File: src/rtl/tick_scheduler.sv
`default_nettype none
// ============================================================================
// Module      : tick_scheduler
// Description : Periodic event scheduler. A prescaler divides clk into a base
//               tick. NCH programmable channels count base ticks. Each channel
//               raises a pending event on expiry. Pending events are issued
//               one at a time on a valid/ready port, with round-robin
//               arbitration between channels.
//
// Ports       : clk          system clock, rising edge
//               reset        synchronous active-high reset
//               cfg_we       period write strobe
//               cfg_addr     channel index of the write (>= NCH is ignored)
//               cfg_data     period in base ticks (0 = never expires)
//               ch_en        per-channel enable
//               tick         registered one-cycle base-tick pulse
//               evt_valid    event offered
//               evt_id       channel of the offered event
//               evt_ready    consumer accepts the offered event
//               overrun      sticky per-channel overrun flags
//               overrun_clr  clears all overrun flags
//
// Build macro : TICK_SCHED_OVERRUN_EN - when defined, sticky overrun
//               registers are built. When undefined, overrun reads 0 and
//               overrun_clr is ignored.
//
// Revision    : 1.0 - initial release
// ============================================================================
module tick_scheduler #(
    parameter int PRESCALE = 24000000,
    parameter int PSW      = 32,
    parameter int NCH      = 4,
    parameter int PW       = 16
) (
    input  logic           clk,
    input  logic           reset,
    input  logic           cfg_we,
    input  logic [2:0]     cfg_addr,
    input  logic [PW-1:0]  cfg_data,
    input  logic [NCH-1:0] ch_en,
    output logic           tick,
    output logic           evt_valid,
    output logic [2:0]     evt_id,
    input  logic           evt_ready,
    output logic [NCH-1:0] overrun,
    input  logic           overrun_clr
);

    // ------------------------------------------------------------------
    // Constants
    // ------------------------------------------------------------------
    localparam logic [PSW-1:0] c_pcnt_max = PSW'(PRESCALE - 1);
    localparam logic [PSW-1:0] c_pcnt_one = PSW'(1);
    localparam logic [PW-1:0]  c_per_one  = PW'(1);
    localparam logic [2:0]     c_last_rst = 3'(NCH - 1);

    // Arbiter states
    localparam logic [0:0] c_ST_IDLE  = 1'b0;
    localparam logic [0:0] c_ST_OFFER = 1'b1;

    // ------------------------------------------------------------------
    // Declarations
    // ------------------------------------------------------------------
    logic [PSW-1:0] r_pcnt;
    logic           r_tick;

    logic [0:0]     r_state;
    logic           r_evt_valid;
    logic [2:0]     r_evt_id;
    logic [2:0]     r_last;

    logic [NCH-1:0] r_pend;
    logic [NCH-1:0] w_pend_nxt;
    logic [7:0]     w_pend8;

    logic           w_grant_vld;
    logic [2:0]     w_grant_id;
    logic [3:0]     w_sum;
    logic           w_take;

    assign tick      = r_tick;
    assign evt_valid = r_evt_valid;
    assign evt_id    = r_evt_id;

    // ------------------------------------------------------------------
    // Prescaler: counts 0..PRESCALE-1 and pulses tick on the wrap edge.
    // ------------------------------------------------------------------
    always_ff @(posedge clk) begin
        if (reset) begin
            r_pcnt <= '0;
            r_tick <= 1'b0;
        end else if (r_pcnt == c_pcnt_max) begin
            r_pcnt <= '0;
            r_tick <= 1'b1;
        end else begin
            r_pcnt <= r_pcnt + c_pcnt_one;
            r_tick <= 1'b0;
        end
    end

    // ------------------------------------------------------------------
    // Round-robin search over pending bits, starting at last+1.
    // The loop walks from the farthest candidate to the nearest one, so
    // the final assignment that sticks is the first set bit in search
    // order. No early exit is needed.
    // ------------------------------------------------------------------
    assign w_pend8 = 8'(r_pend);

    always_comb begin
        w_grant_vld = 1'b0;
        w_grant_id  = 3'd0;
        w_sum       = 4'd0;
        for (int k = NCH; k >= 1; k--) begin
            w_sum = {1'b0, r_last} + 4'(k);
            if (w_sum >= 4'(NCH)) begin
                w_sum = w_sum - 4'(NCH);
            end
            if (w_pend8[w_sum[2:0]]) begin
                w_grant_vld = 1'b1;
                w_grant_id  = w_sum[2:0];
            end
        end
    end

    // A grant is issued only from IDLE. It clears the granted pend bit on
    // the same edge.
    assign w_take = (r_state == c_ST_IDLE) && w_grant_vld;

    // ------------------------------------------------------------------
    // Per-channel counters, pending bits and optional overrun flags
    // ------------------------------------------------------------------
    for (genvar i = 0; i < NCH; i++) begin : g_ch
        logic [PW-1:0] r_cnt;
        logic [PW-1:0] r_per;
        logic          w_wr;
        logic          w_clr;
        logic          w_exp;

        assign w_wr  = cfg_we && (cfg_addr == 3'(i));
        assign w_clr = w_take && (w_grant_id == 3'(i));

        // A write on the same edge restarts the channel and suppresses
        // any expiry.
        assign w_exp = ch_en[i] && !w_wr && r_tick && (r_per != '0)
                       && (r_cnt == (r_per - c_per_one));

        always_ff @(posedge clk) begin
            if (reset) begin
                r_cnt <= '0;
                r_per <= '0;
            end else if (!ch_en[i]) begin
                r_cnt <= '0;
            end else if (w_wr) begin
                r_per <= cfg_data;
                r_cnt <= '0;
            end else if (r_tick && (r_per != '0)) begin
                r_cnt <= w_exp ? '0 : (r_cnt + c_per_one);
            end
        end

        // Expiry wins over a grant clear on the same edge, so a new event
        // is never lost.
        assign w_pend_nxt[i] = !ch_en[i] ? 1'b0 :
                               w_exp     ? 1'b1 :
                               w_clr     ? 1'b0 :
                                           r_pend[i];

`ifdef TICK_SCHED_OVERRUN_EN
        logic r_ovr;
        logic w_ovr_set;

        // Coalescing only counts as an overrun when the bit is still pending
        // after this edge. A same-edge grant consumes the old event.
        assign w_ovr_set = w_exp && r_pend[i] && !w_clr;

        always_ff @(posedge clk) begin
            if (reset) begin
                r_ovr <= 1'b0;
            end else if (w_ovr_set) begin
                r_ovr <= 1'b1;
            end else if (overrun_clr) begin
                r_ovr <= 1'b0;
            end
        end

        assign overrun[i] = r_ovr;
`else
        assign overrun[i] = 1'b0;
`endif
    end

`ifndef TICK_SCHED_OVERRUN_EN
    logic w_unused_ovr_clr;
    assign w_unused_ovr_clr = overrun_clr;
`endif

    always_ff @(posedge clk) begin
        if (reset) begin
            r_pend <= '0;
        end else begin
            r_pend <= w_pend_nxt;
        end
    end

    // ------------------------------------------------------------------
    // Arbiter FSM. IDLE always separates consecutive offers, so the port
    // issues at most one event every two cycles. An offer stays in place
    // even if its channel is disabled.
    // ------------------------------------------------------------------
    always_ff @(posedge clk) begin
        if (reset) begin
            r_state     <= c_ST_IDLE;
            r_evt_valid <= 1'b0;
            r_evt_id    <= 3'd0;
            r_last      <= c_last_rst;
        end else begin
            case (r_state)
                c_ST_IDLE: begin
                    if (w_grant_vld) begin
                        r_evt_id    <= w_grant_id;
                        r_evt_valid <= 1'b1;
                        r_state     <= c_ST_OFFER;
                    end
                end
                c_ST_OFFER: begin
                    if (evt_ready) begin
                        r_evt_valid <= 1'b0;
                        r_last      <= r_evt_id;
                        r_state     <= c_ST_IDLE;
                    end
                end
                default: begin
                    r_state <= c_ST_IDLE;
                end
            endcase
        end
    end

endmodule
`default_nettype wire

File: config.mk
export PLATFORM = ihp-sg13g2
export DESIGN_NAME = tick_scheduler
export DESIGN_NICKNAME = d
export VERILOG_FILES = /design/src/rtl/tick_scheduler.sv
export SDC_FILE = /design/constraint.sdc
export NUM_CORES = 1
export LEC_CHECK = 0
export BUFFER_PORTS_ARGS = -buffer_cell sg13g2_buf_2
export CAP_MARGIN = 0
export CORE_UTILIZATION = 55
export CTS_BUF_LIST = sg13g2_buf_16
export DETAILED_ROUTE_END_ITERATION = 8
export PLACE_DENSITY = 0.77
export REMOVE_ABC_BUFFERS = 1
export SETUP_SLACK_MARGIN = 0.05
export SLEW_MARGIN = 20
export SYNTH_ARGS = -nofsm -noshare
export SYNTH_HDL_FRONTEND = slang
export SYNTH_SLANG_ARGS = --single-unit
File: constraint.sdc
create_clock -name clk -period 1.7 [get_ports clk]
set_input_delay 0.085 -clock clk [delete_from_list [all_inputs] [get_ports clk]]
set_output_delay 0.085 -clock clk [all_outputs]
set_load 0.05 [all_outputs]
### Word-level counts from Yosys, hierarchy flattened

Index checks and enable logic that the tools add are counted.

* add/subtract/negate cells: 17
* order comparisons: 8
* equal/unequal tests: 13
* multiplexer cells: 39
* bitwise logic cells: 5
* reductions and logical operators: 59

Operators with widths (number)
* adder 16 x 1 -> 16 bit, second input constant: 4
* == test 16 bit: 4
* two-way mux 16 bit: 4
* nonzero test 16 bit: 4
* subtractor 16 x 1 -> 16 bit, second input constant: 4
* adder 32 x 1 -> 32 bit, second input constant: 1
* == test 32 x 25 -> 1 bit, second input constant: 1
* logical AND 1 bit: 29
* two-way mux 3 bit: 8
* two-way mux 1 bit: 21
* >= comparator 4 x 3 -> 1 bit, second input constant: 4
* < comparator 3 x 4 -> 1 bit, second input constant: 4
* AND reduction 2 bit: 7
* binary-select mux 1 bit (select 3 bit): 4
* == test 3 x 2 -> 1 bit, second input constant: 4
* OR reduction 3 bit: 4
* subtractor 3 bit, second input constant: 4
* OR reduction 2 bit: 5
* adder 3 x 2 -> 4 bit, second input constant: 2
* nonzero test 2 bit: 4
* == test 3 x 1 -> 1 bit, second input constant: 2
* logical NOT 3 bit: 2
* NOT 1 bit: 5
* adder 3 x 1 -> 4 bit, second input constant: 1
* other kinds (4): 9

* flip-flop bits (word level): 173
* input port bits: 28
* word-level logic and storage cells: 159

### Depth between registers and ports, before layout

Gate-level depths: netlist of the first run.

* depth in word-level cells: 13
* gate-level depth with buffers: 11
* mapped depth without buffers: 7

### Least setup slack after synthesis of the first run

No wires, ideal clock.

* path kind: flip-flop to flip-flop
* start: register g_ch[1].r_per[0]
* end: register g_ch[1].r_cnt[6]
* arrival time: 1.557 ns
* data required time: 1.581 ns
* slack: 0.024 ns
* stages on the path, launching flop included: 11
* period minus slack after synthesis: 1.676 ns
* cell sequence: dfrbpq_1 -> nor4_2 -> and4_1 -> buf_2 -> mux2_1 -> nor4_1 -> nand3_1 -> o21ai_1 -> buf_8 -> buf_16 -> nor2_2

* cells in the longest elaborated chain, start to end: 4

RTL lines
* start: declaration: RTL line 134 `logic [PW-1:0] r_per;`
* start signal: assignment: RTL line 154 `r_per <= cfg_data;`
* subtractor 16 x 1 -> 16 bit / nonzero test 16 bit (equally long branches): RTL line 145, 144, 156
* == test 16 bit / logical AND 1 bit (equally long branches): RTL line 145, 144
* logical AND 1 bit: RTL line 145 `&& (r_cnt == (r_per - c_per_one));`
* two-way mux 16 bit: RTL line 157 `r_cnt <= w_exp ? '0 : (r_cnt + c_per_one);`
* end signal: assignment: RTL line 157
* end: declaration: RTL line 133 `logic [PW-1:0] r_cnt;`

Several ways; a longest one is shown, not always the timed one.
A chain may end at the register's enable or synchronous reset.

### Final worst setup path of the first run

* start: register g_ch[2].r_per[0]
* end: register g_ch[2].r_cnt[3]

* cells in the longest elaborated chain, start to end: 4

RTL lines (RTL line)
* start: declaration: 134
* start signal: assignment: 154
* subtractor 16 x 1 -> 16 bit / nonzero test 16 bit (equally long branches): 145, 144, 156
* == test 16 bit / logical AND 1 bit (equally long branches): 145, 144
* logical AND 1 bit: 145
* two-way mux 16 bit: 157
* end signal: assignment: 157
* end: declaration: 133

Several ways; a longest one is shown, not always the timed one.

==> results of run 1 <==
## flip-flops by register name, indices dropped and copies added, names as in the netlist
register    flops
evt_id          2
evt_valid       1
g_ch.r_cnt     64
g_ch.r_per     64
r_last          2
r_pcnt         32
r_pend          4
r_state         1
tick            1
## logic make-up (layout without fill, tap and decap cells)
group                  Yosys count  count (layout)  synth area share
XOR/XNOR                       141             141             0.108
flip-flops                     171             171             0.442
AO/OA/AOI/OAI                  129             129            0.0653
buffers and inverters          140             244            0.0598
other                            2             176          0.000766
AND/OR/NAND/NOR                644             644             0.307
multiplexers                    17              17            0.0163
## metrics by stage
step                TNS [ns]  cell area, um2
floorplan              -4.86           19300
global placement           0           20400
detailed placement         0           20400
CTS                        0           22700
global route        -0.00675           23000
finish                     0           23000
## power breakdown
group / switching, W / total, W / internal (W)
Sequential: 0.0000170 / 0.00550 / 0.00548
Clock: 0.00156 / 0.00575 / 0.00419
Combinational: 0.000250 / 0.000401 / 0.000151
Total: 0.00182 / 0.0116 / 0.00982
## metal layers
layer,up-vias,routed length (um),GRT usage
Metal1,4691,-,-
Metal5,-,35,0
Metal3,217,13800,0.139
Metal2,3909,18500,0.238
Metal4,3,1380,0.00406
## worst paths after layout
check / startpoint / to
hold reg to reg: evt_valid / evt_valid
hold / removal: cfg_data[7] / g_ch[1].r_per[7]
setup / recovery: g_ch[2].r_per[0] / g_ch[2].r_cnt[3]
setup reg to reg: g_ch[2].r_per[0] / g_ch[2].r_cnt[3]
## worst register-to-register path, stage by stage, from the launching register on
cell and delay [ns]:
dfrbpq_1 0.20, nor4_2 0.24, nand4_1 0.16, buf_2 0.14, or4_1 0.21, nand4_1 0.08
and4_2 0.26, buf_4 0.14, nor3_1 0.05
## cell type report
type | count | share of cell area
clock buffers | 49 | 0.0965
inverters | 35 | 0.00827
clock inverters | 11 | 0.00260
tie cells | 176 | 0.0554
multi-input cells | 931 | 0.414
flip-flops and latches | 171 | 0.364
repair buffers | 149 | 0.0592
## what timing repair did
item	CTS	global route
hold buffers	2	0
setup buffers	0	17
setup endpoints to repair	20	80
pin swaps	0	35
gates resized for setup	3	35
hold endpoints to repair	3	0
## cell usage in the layout, fill, tap and decap left out, drive strengths merged
cell / count
a22oi: 4
and2: 20
nand2: 189
dlygate4sd3: 2
a21o: 3
or2: 13
nand4: 42
nor2: 117
and4: 15
xor2: 76
nor4: 38
nand3b: 15
mux2: 17
tielo: 5
nand2b: 26
nor3: 65
or4: 11
nand3: 50
a21oi: 87
dfrbpq: 171
xnor2: 65
a221oi: 9
nor2b: 29
tiehi: 171
or3: 7
buf: 196
o21ai: 26
inv: 46
and3: 7
==> summary.md, run 1 <==
| Metric | Value |
|---|---|
| Status | `finished with violations` |
| Failing checks | `fanout limit` |
| Root buf cell | `buf_16` |
| Fin. Hold Viols | `0` |
| R2R setup slack | `0.10 ns` |
| FF+latch count, synth | `171` |
| Die Span Y | `221 um` |
| Unique masters post-synth | `37` |
| Final Util | `0.685` |
| Crit path cell chain | `nor4_2 -> nand4_1 -> buf_2 -> or4_1 -> nand4_1 -> and4_2 -> buf_4 -> nor3_1` |
| Syn_area_per_cell | `15.2 um2` |
| Layout Cells excl Fill | `1522` |
| Final wirelength | `33.7 mm` |
| ANT nets after route | `0` |
| Clock latency on the worst-skew pair | `0.29 ns` |
| Core area | `33600 um2` |
| Total global-route track usage | `0.0926` |
| Most frequent cell after synthesis | `nand2_1` |
| Clock Tree Buf Depth | `3` |
| Filler Cell Count | `1582` |
| Endpoint class of the critical path | `flop` |
| Share of cells above drive strength 1 | `0.0966` |
| Antenna violations before repair | `0` |
| Worst slew pin tran | `0.307 ns` |
| CTS Sinks | `171` |
| RSZ-0062 raised after global routing | `true` |
| Dominant synthesized flop cell | `dfrbpq_1` |
| Largest net degree at the start of global routing | `17` |
| Area contributors post-synth | `dfrbpq_1 44%, nand2_1 7.2%, xor2_1 5.8%` |
| Placer congestion estimate | `0.443` |
| Number of global-route vias before repair | `8695` |
| Via density | `5.80` |
| Mapped Area | `18900 um2` |
| Crit path setup slack, layout | `0.104 ns` |
| Final period util | `0.939` |
| Worst EP required | `1.86 ns` |
| H-Tree Depth | `5` |
| Peak supply drop | `0.0125 V` |
| DPL Wire Length | `24.8 mm` |
| Pre-CTS WS | `0.0317 ns` |
| Arr. time, crit path | `1.75 ns` |
| I/O pins | `37` |
| Worst path max stage delay | `0.26 ns` |
| CTS tree | `built` |
| Setup crit start kind | `flop` |
| Starting density of the core | `0.563` |
| Fmax | `627 MHz` |
| DRC violations left | `0` |
| Grt ovf | `0` |
| Via count | `8820` |
| Multi-input gate area | `9540 um2` |
| Die ar. | `48600 um2` |
| Layout Skew | `0.00613 ns` |
| Max-slew violations | `0` |
| Die X | `221 um` |
| Register Area | `8390 um2` |
| Worst path top cell family by delay | `simple AND/OR/NAND/NOR gates` |
| Final setup viols | `0` |
| Leak pwr | `801 nW` |
| Cells after DPL | `1443` |
| Cell depth of the worst setup path | `8` |
| N_diodes | `0` |
| Fin crit period | `1.60 ns` |
| Area leader, netlist | `dfrbpq_1` |
| CP max-delay cell | `and4_2` |
| # Max-Cap Violations | `0` |
| Power Dens Cells | `505 nW/um2` |
| Yosys top cell area share | `0.442` |
| Worst Hold Depth | `3` |
| First-pass GRT wire length | `53.8 mm` |
| WS Path Type | `reg -> reg` |
| Area grow syn2layout | `21.7%` |
| Syn. warnings | `1` |
| CP Buf/Inv Count | `2` |
| Tightest hold margin | `0.0208 ns` |
| Worst-path clk slew | `0.02 ns` |
| Port Buffers | `30` |
| Pre-antenna DRT Iters | `5` |
| Routed WL per cell | `22.2 um` |
| CP dominant cell by count | `nand4_1` |
| Worst R2R Path Depth | `8` |
| Max Fanout on Critical Path | `6` |
| N_taps | `0` |
| Iter 0 DRT Violations | `578` |
| Final Power | `0.0116 W` |
| Cells after synthesis | `1244` |
| Sequential area share after synthesis | `0.442` |
| Clock buffers created by TritonCTS | `49` |
| Placement Rows | `48` |
| Max-fanout violation count | `1` |
| Hold Crit Class | `in -> reg` |
| Final net count | `1541` |
| Synth top cells by count | `187 x nand2_1, 171 x dfrbpq_1, 107 x nor2_1` |
| Slew headroom | `0.877` |
Note: power is estimated with default switching activity, not from simulation.
==> run 2, diff against run 1 <==
HOLD_SLACK_MARGIN = 0.15   (was default)
==> run 2 against run 1 <==
The run still ends with fanout limit unresolved. Sequential power barely moved. Count of clock-buffer cells in the layout is the same. First-iteration DRC count down 7.3%. Power rose by 0.25%. Combinational power is 6.7% higher. Final area rose by 1.5%. Final cell count grew 1.4%. Sequential share of layout area is 0.53 points lower. Fmax about the same. Global-route usage rose by 0.076 points. Non-clock buffer count is 21 higher. Core utilization up 1.0 points. Critical path type unchanged. Critical endpoint unchanged. Largest cell class unchanged. Largest power group unchanged.
==> summary.md, run 2 (synthesized netlist as in run 1, its figures left out) <==
| Metric | Value |
|---|---|
| Status | `finished with violations` |
| Failing checks | `fanout limit` |
| Detail Route Metal4 WL | `1.58 mm` |
| Final wirelength | `33.9 mm` |
| Routed WL per cell | `22.0 um` |
| Slew headroom | `0.869` |
| WS Path Type | `reg -> reg` |
| Metal2 Use GR | `0.240` |
| Final setup viols | `0` |
| Clock latency on the worst-skew pair | `0.29 ns` |
| Clock Tree Buf Depth | `3` |
| Fin. Hold Viols | `0` |
| CP Buf/Inv Count | `2` |
| H-Tree Depth | `5` |
| Crit path cell chain | `nor4_2 -> nand4_1 -> buf_2 -> or4_1 -> nand4_1 -> and4_2 -> buf_4 -> nor3_1` |
| Worst-path clk slew | `0.02 ns` |
| Multi-input gate area | `9540 um2` |
| Area grow syn2layout | `23.5%` |
| Port Buffers | `30` |
| Pre-antenna DRT Iters | `5` |
| Final net count | `1562` |
| Max-fanout violation count | `1` |
| Max-slew violations | `0` |
| Crit path setup slack, layout | `0.103 ns` |
| Arr. time, crit path | `1.76 ns` |
| Clock buffers created by TritonCTS | `49` |
| Largest registers | `g_ch.r_cnt: 64 flops, g_ch.r_per: 64 flops, r_pcnt: 32 flops` |
| Final Power | `0.0117 W` |
| CP dominant cell by count | `nand4_1` |
| Fin crit period | `1.60 ns` |
| Via density | `5.77` |
| Share of cells above drive strength 1 | `0.0953` |
| # Max-Cap Violations | `0` |
| Via count | `8908` |
| Largest net degree at the start of global routing | `17` |
| Filler Cell Count | `1538` |
| GRT busiest layer | `Metal2` |
| Worst slew pin tran | `0.328 ns` |
| Antenna violations before repair | `0` |
| Register Area | `8390 um2` |
| Commonest non-fill, non-tap cells in the layout | `187 x nand2_1, 171 x tiehi, 166 x dfrbpq_1, 102 x nor2_1, 97 x buf_1` |
| Leak pwr | `792 nW` |
| CTS tree | `built` |
| Fmax | `626 MHz` |
| Die ar. | `48600 um2` |
| Final period util | `0.939` |
| Metal4 GRT Util | `0.00406` |
| Total global-route track usage | `0.0934` |
| Placer congestion estimate | `0.443` |
| RSZ-0062 raised after global routing | `true` |
| Endpoint class of the critical path | `flop` |
| Pre-CTS WS | `0.0317 ns` |
| Hold Crit Class | `in -> reg` |
| Starting density of the core | `0.563` |
| N_diodes | `0` |
| Iter 0 DRT Violations | `536` |
| Placement Rows | `48` |
| ANT nets after route | `0` |
| Power Dens Cells | `499 nW/um2` |
| CTS Sinks | `171` |
| N_taps | `0` |
| Wire length on Metal2 | `18.5 mm` |
| Worst EP required | `1.86 ns` |
| Commonest non-fill, non-tap cell in the layout | `nand2_1` |
| Layout Skew | `0.00603 ns` |
| DRC violations left | `0` |
| First-pass GRT wire length | `54.4 mm` |
| Core area | `33600 um2` |
| Peak supply drop | `0.0126 V` |
| Root buf cell | `buf_16` |
| Grt ovf | `0` |
| Max Fanout on Critical Path | `6` |
| Number of global-route vias before repair | `8815` |
| Metal3 wire length | `13.9 mm` |
| Die X | `221 um` |
| Grt Metal3 use | `0.140` |
| I/O pins | `37` |
| Worst path max stage delay | `0.26 ns` |
| CP max-delay cell | `and4_2` |
| Die Span Y | `221 um` |
| Setup crit start kind | `flop` |
| Worst path top cell family by delay | `simple AND/OR/NAND/NOR gates` |
| DPL Wire Length | `24.8 mm` |
[run 2: power breakdown]
group	internal, W	switching [W]
clock network	0.00419	0.00156
registers	0.00548	0.0000170
logic	0.000175	0.000253
total	0.00985	0.00183
[run 2: worst reg2reg max path, delay by kind of cell, from the launching register on]
| kind | cells | stage delay (ns) |
|---|---|---|
| buffers and inverters | 2 | 0.28 |
| AND/OR/NAND/NOR | 6 | 1.00 |
| flip-flops | 1 | 0.20 |
[run 2: layer usage]
metal,vias up,share of wire
Metal1,4734,-
Metal2,3928,0.54
Metal4,2,0.047
Metal3,244,0.41
Metal5,-,0.00018
[run 2: what timing repair did]
action                                  CTS  global route
hold buffers                             23             0
pin swaps                                 0            35
hold endpoints to repair                 79             0
setup buffers                             0            17
gates resized for setup                   3            35
cloned                                    0             0
endpoints found under the setup margin   20            80
[run 2: final timing paths]
check / from / to / slack [ns] / cells past startpoint
worst min-delay path: cfg_addr[0] / g_ch[3].r_per[8] / 0.25 / 5
worst max-delay path: g_ch[2].r_per[0] / g_ch[2].r_cnt[3] / 0.10 / 8
worst min register to register: r_pcnt[24] / r_pcnt[24] / 0.32 / 2
worst max register to register: g_ch[2].r_per[0] / g_ch[2].r_cnt[3] / 0.10 / 8
[run 2: area by class of cell]
class | count | share of cell area
Sequential cell | 171 | 0.359
Tie cell | 176 | 0.0546
Multi-Input combinational cell | 931 | 0.408
Clock inverter | 11 | 0.00256
Inverter | 35 | 0.00815
Timing Repair Buffer | 170 | 0.0730
Clock buffer | 49 | 0.0950
[run 2: metrics by stage]
stage	hold WS [ns]	utilization	std cells	TNS (ns)	cell area [um2]
after global routing	0.235	0.696	1543	-0.00750	23400
after detailed placement	0.283	0.605	1443	0	20400
after global placement	0.280	0.605	1443	0	20400
after CTS	0.213	0.685	1526	0	23000
after floorplan	0.138	-	1313	-4.86	19300
final	0.247	0.696	1543	0	23400
==> run 3, diff against run 2 <==
CORE_MARGIN = 24   (was default)
CORE_UTILIZATION = 33   (was 55)
PLACE_DENSITY = default   (was 0.77)
==> run 3 against run 2 <==
Register-to-register slack improved by 0.02 ns. The run still ends with fanout limit unresolved. Hold slack got worse by 0.020 ns. Largest power group unchanged. Flip-flop and latch count unchanged. Sequential power hardly changed. Count of clock-buffer cells in the layout stayed put. Clock skew is 0.0013 ns lower. Final cell count decreased by 0.45%. Non-clock buffer count decreased by 7. Largest cell class unchanged. Clock power increased by 0.7%. Global-route usage down 3.9 points. Via count decreased by 1.9%. Power grew 0.23%.
==> summary.md, run 3 (synthesized netlist as in run 1, its figures left out) <==
| Metric | Value |
|---|---|
| First-pass GRT wire length | `54.1 mm` |
| Layout Skew | `0.00470 ns` |
| Status | `finished with violations` |
| Power Dens Cells | `504 nW/um2` |
| Worst EP required | `1.85 ns` |
| Max Fanout on Critical Path | `6` |
| Filler Cell Count | `3414` |
| Via count | `8741` |
| Core area | `56100 um2` |
| Pre-CTS WS | `0.0439 ns` |
| Iter 0 DRT Violations | `474` |
| Via density | `5.69` |
| Largest registers | `g_ch.r_cnt: 64 flops, g_ch.r_per: 64 flops, r_pcnt: 32 flops` |
| Max-fanout violation count | `1` |
| Fin crit period | `1.57 ns` |
| I/O pins | `37` |
| Critical Path Source | `g_ch[3].r_per[12]` |
| Crit path cell chain | `nor4_1 -> nor2b_1 -> and2_1 -> mux2_1 -> nor4_2 -> nor3_2 -> buf_8 -> buf_4 -> nor3_1` |
| Root buf cell | `buf_16` |
| H-Tree Depth | `5` |
| Final setup viols | `0` |
| Clock Tree Buf Depth | `3` |
| Total global-route track usage | `0.0546` |
| RSZ-0062 raised after global routing | `true` |
| Area grow syn2layout | `22.7%` |
| Hold Path Origin | `cfg_we` |
| Final period util | `0.926` |
| DRC violations left | `0` |
| Placer congestion estimate | `0.445` |
| R2R setup slack | `0.13 ns` |
| Final instance area | `23200 um2` |
| Leak pwr | `2190 nW` |
| Worst r2r src | `g_ch[3].r_per[12]` |
| Peak supply drop | `0.0138 V` |
| CP max-delay cell | `dfrbpq_1` |
| # Max-Cap Violations | `0` |
| Worst slew pin tran | `0.316 ns` |
| Hold Crit Class | `in -> reg` |
| Max-slew violations | `0` |
| Die Span Y | `288 um` |
| Detail Route Metal4 WL | `911 um` |
| Die X | `288 um` |
| Share of cells above drive strength 1 | `0.0892` |
| ANT nets after route | `0` |
| Fin. Hold Viols | `0` |
| Routed WL per cell | `22.3 um` |
| Pre-antenna DRT Iters | `4` |
| Cells after DPL | `1436` |
| CTS tree | `built` |
| Setup crit start kind | `flop` |
| Wire length on Metal2 | `19.2 mm` |
| CTS Sinks | `171` |
| Starting density of the core | `0.337` |
| N_diodes | `0` |
| Grt ovf | `0` |
| Worst path max stage delay | `0.21 ns` |
| Arr. time, crit path | `1.73 ns` |
| Number of global-route vias before repair | `8563` |
| Final wirelength | `34.2 mm` |
| Fmax | `635 MHz` |
| Largest net degree at the start of global routing | `17` |
| DPL Wire Length | `25.8 mm` |
| Worst-path clk slew | `0.02 ns` |
| Antenna violations before repair | `0` |
| DP Area | `20300 um2` |
| Slew headroom | `0.874` |
| Failing checks | `fanout limit` |
| Crit path setup slack, layout | `0.126 ns` |
| Port Buffers | `30` |
| N_taps | `0` |
| Endpoint class of the critical path | `flop` |
| Commonest non-fill, non-tap cell in the layout | `nand2_1` |
| Layout Cells excl Fill | `1536` |
| Tightest hold margin | `0.228 ns` |
| Placement Rows | `62` |
| Final net count | `1555` |
| Die ar. | `82700 um2` |
| Commonest non-fill, non-tap cells in the layout | `187 x nand2_1, 171 x tiehi, 162 x dfrbpq_1, 104 x nor2_1, 94 x buf_1` |
| Clock buffers created by TritonCTS | `49` |
| Setup TNS | `0 ns` |
| WS Path Type | `reg -> reg` |
| Clock latency on the worst-skew pair | `0.29 ns` |
| Metal3 wire length | `14.1 mm` |
[run 3: cell types whose count changed in the layout (fill, tap and decap cells not counted), sizes merged]
cell / previous run / this run
buf: 196 / 189
[run 3: worst max-delay path, delay by kind of cell, from the launching register on]
family | cells | cell delay, ns
muxes | 1 | 0.17
and+or+nand+nor | 6 | 0.87
buffers and inverters | 2 | 0.18
DFF | 1 | 0.21
[run 3: report_power, final]
part	switching, W	internal (W)
clock	0.00159	0.00419
combinational	0.000251	0.000168
sequential	0.0000165	0.00548
total	0.00186	0.00984
[run 3: worst paths after layout]
check	endpoint	cells past startpoint
max	g_ch[3].r_cnt[4]	9
min reg2reg	evt_valid	2
min	g_ch[3].r_per[7]	5
max reg2reg	g_ch[3].r_cnt[4]	9
[run 3: layout make-up]
type / instances / area, um2 / share of cell area
Clock inverter: 11 / 59.9 / 0.00258
Clock buffer: 49 / 2220 / 0.0957
Sequential cell: 171 / 8390 / 0.361
Timing Repair Buffer: 163 / 1620 / 0.0699
Inverter: 35 / 191 / 0.00820
Multi-Input combinational cell: 931 / 9460 / 0.407
Tie cell: 176 / 1280 / 0.0550
[run 3: layer usage]
metal / global-route usage / part of all wire
Metal4: 0.000625 / 0.027
Metal3: 0.0829 / 0.41
Metal2: 0.141 / 0.56
Metal5: 0 / 0
[run 3: timing repair]
action,4_1_cts,5_1_grt
endpoints found under the hold margin,76,0
hold buffers,23,0
pin swaps,1,30
setup buffers,2,16
setup endpoints to repair,14,88
resized for setup,1,26
[run 3: metrics by stage]
step,util,total power [W]
after global placement,0.361,0.00589
after detailed placement,0.361,0.00590
after CTS,0.409,0.0117
after global routing,0.414,0.0120
after floorplan,-,0.00575
final,0.414,0.0117
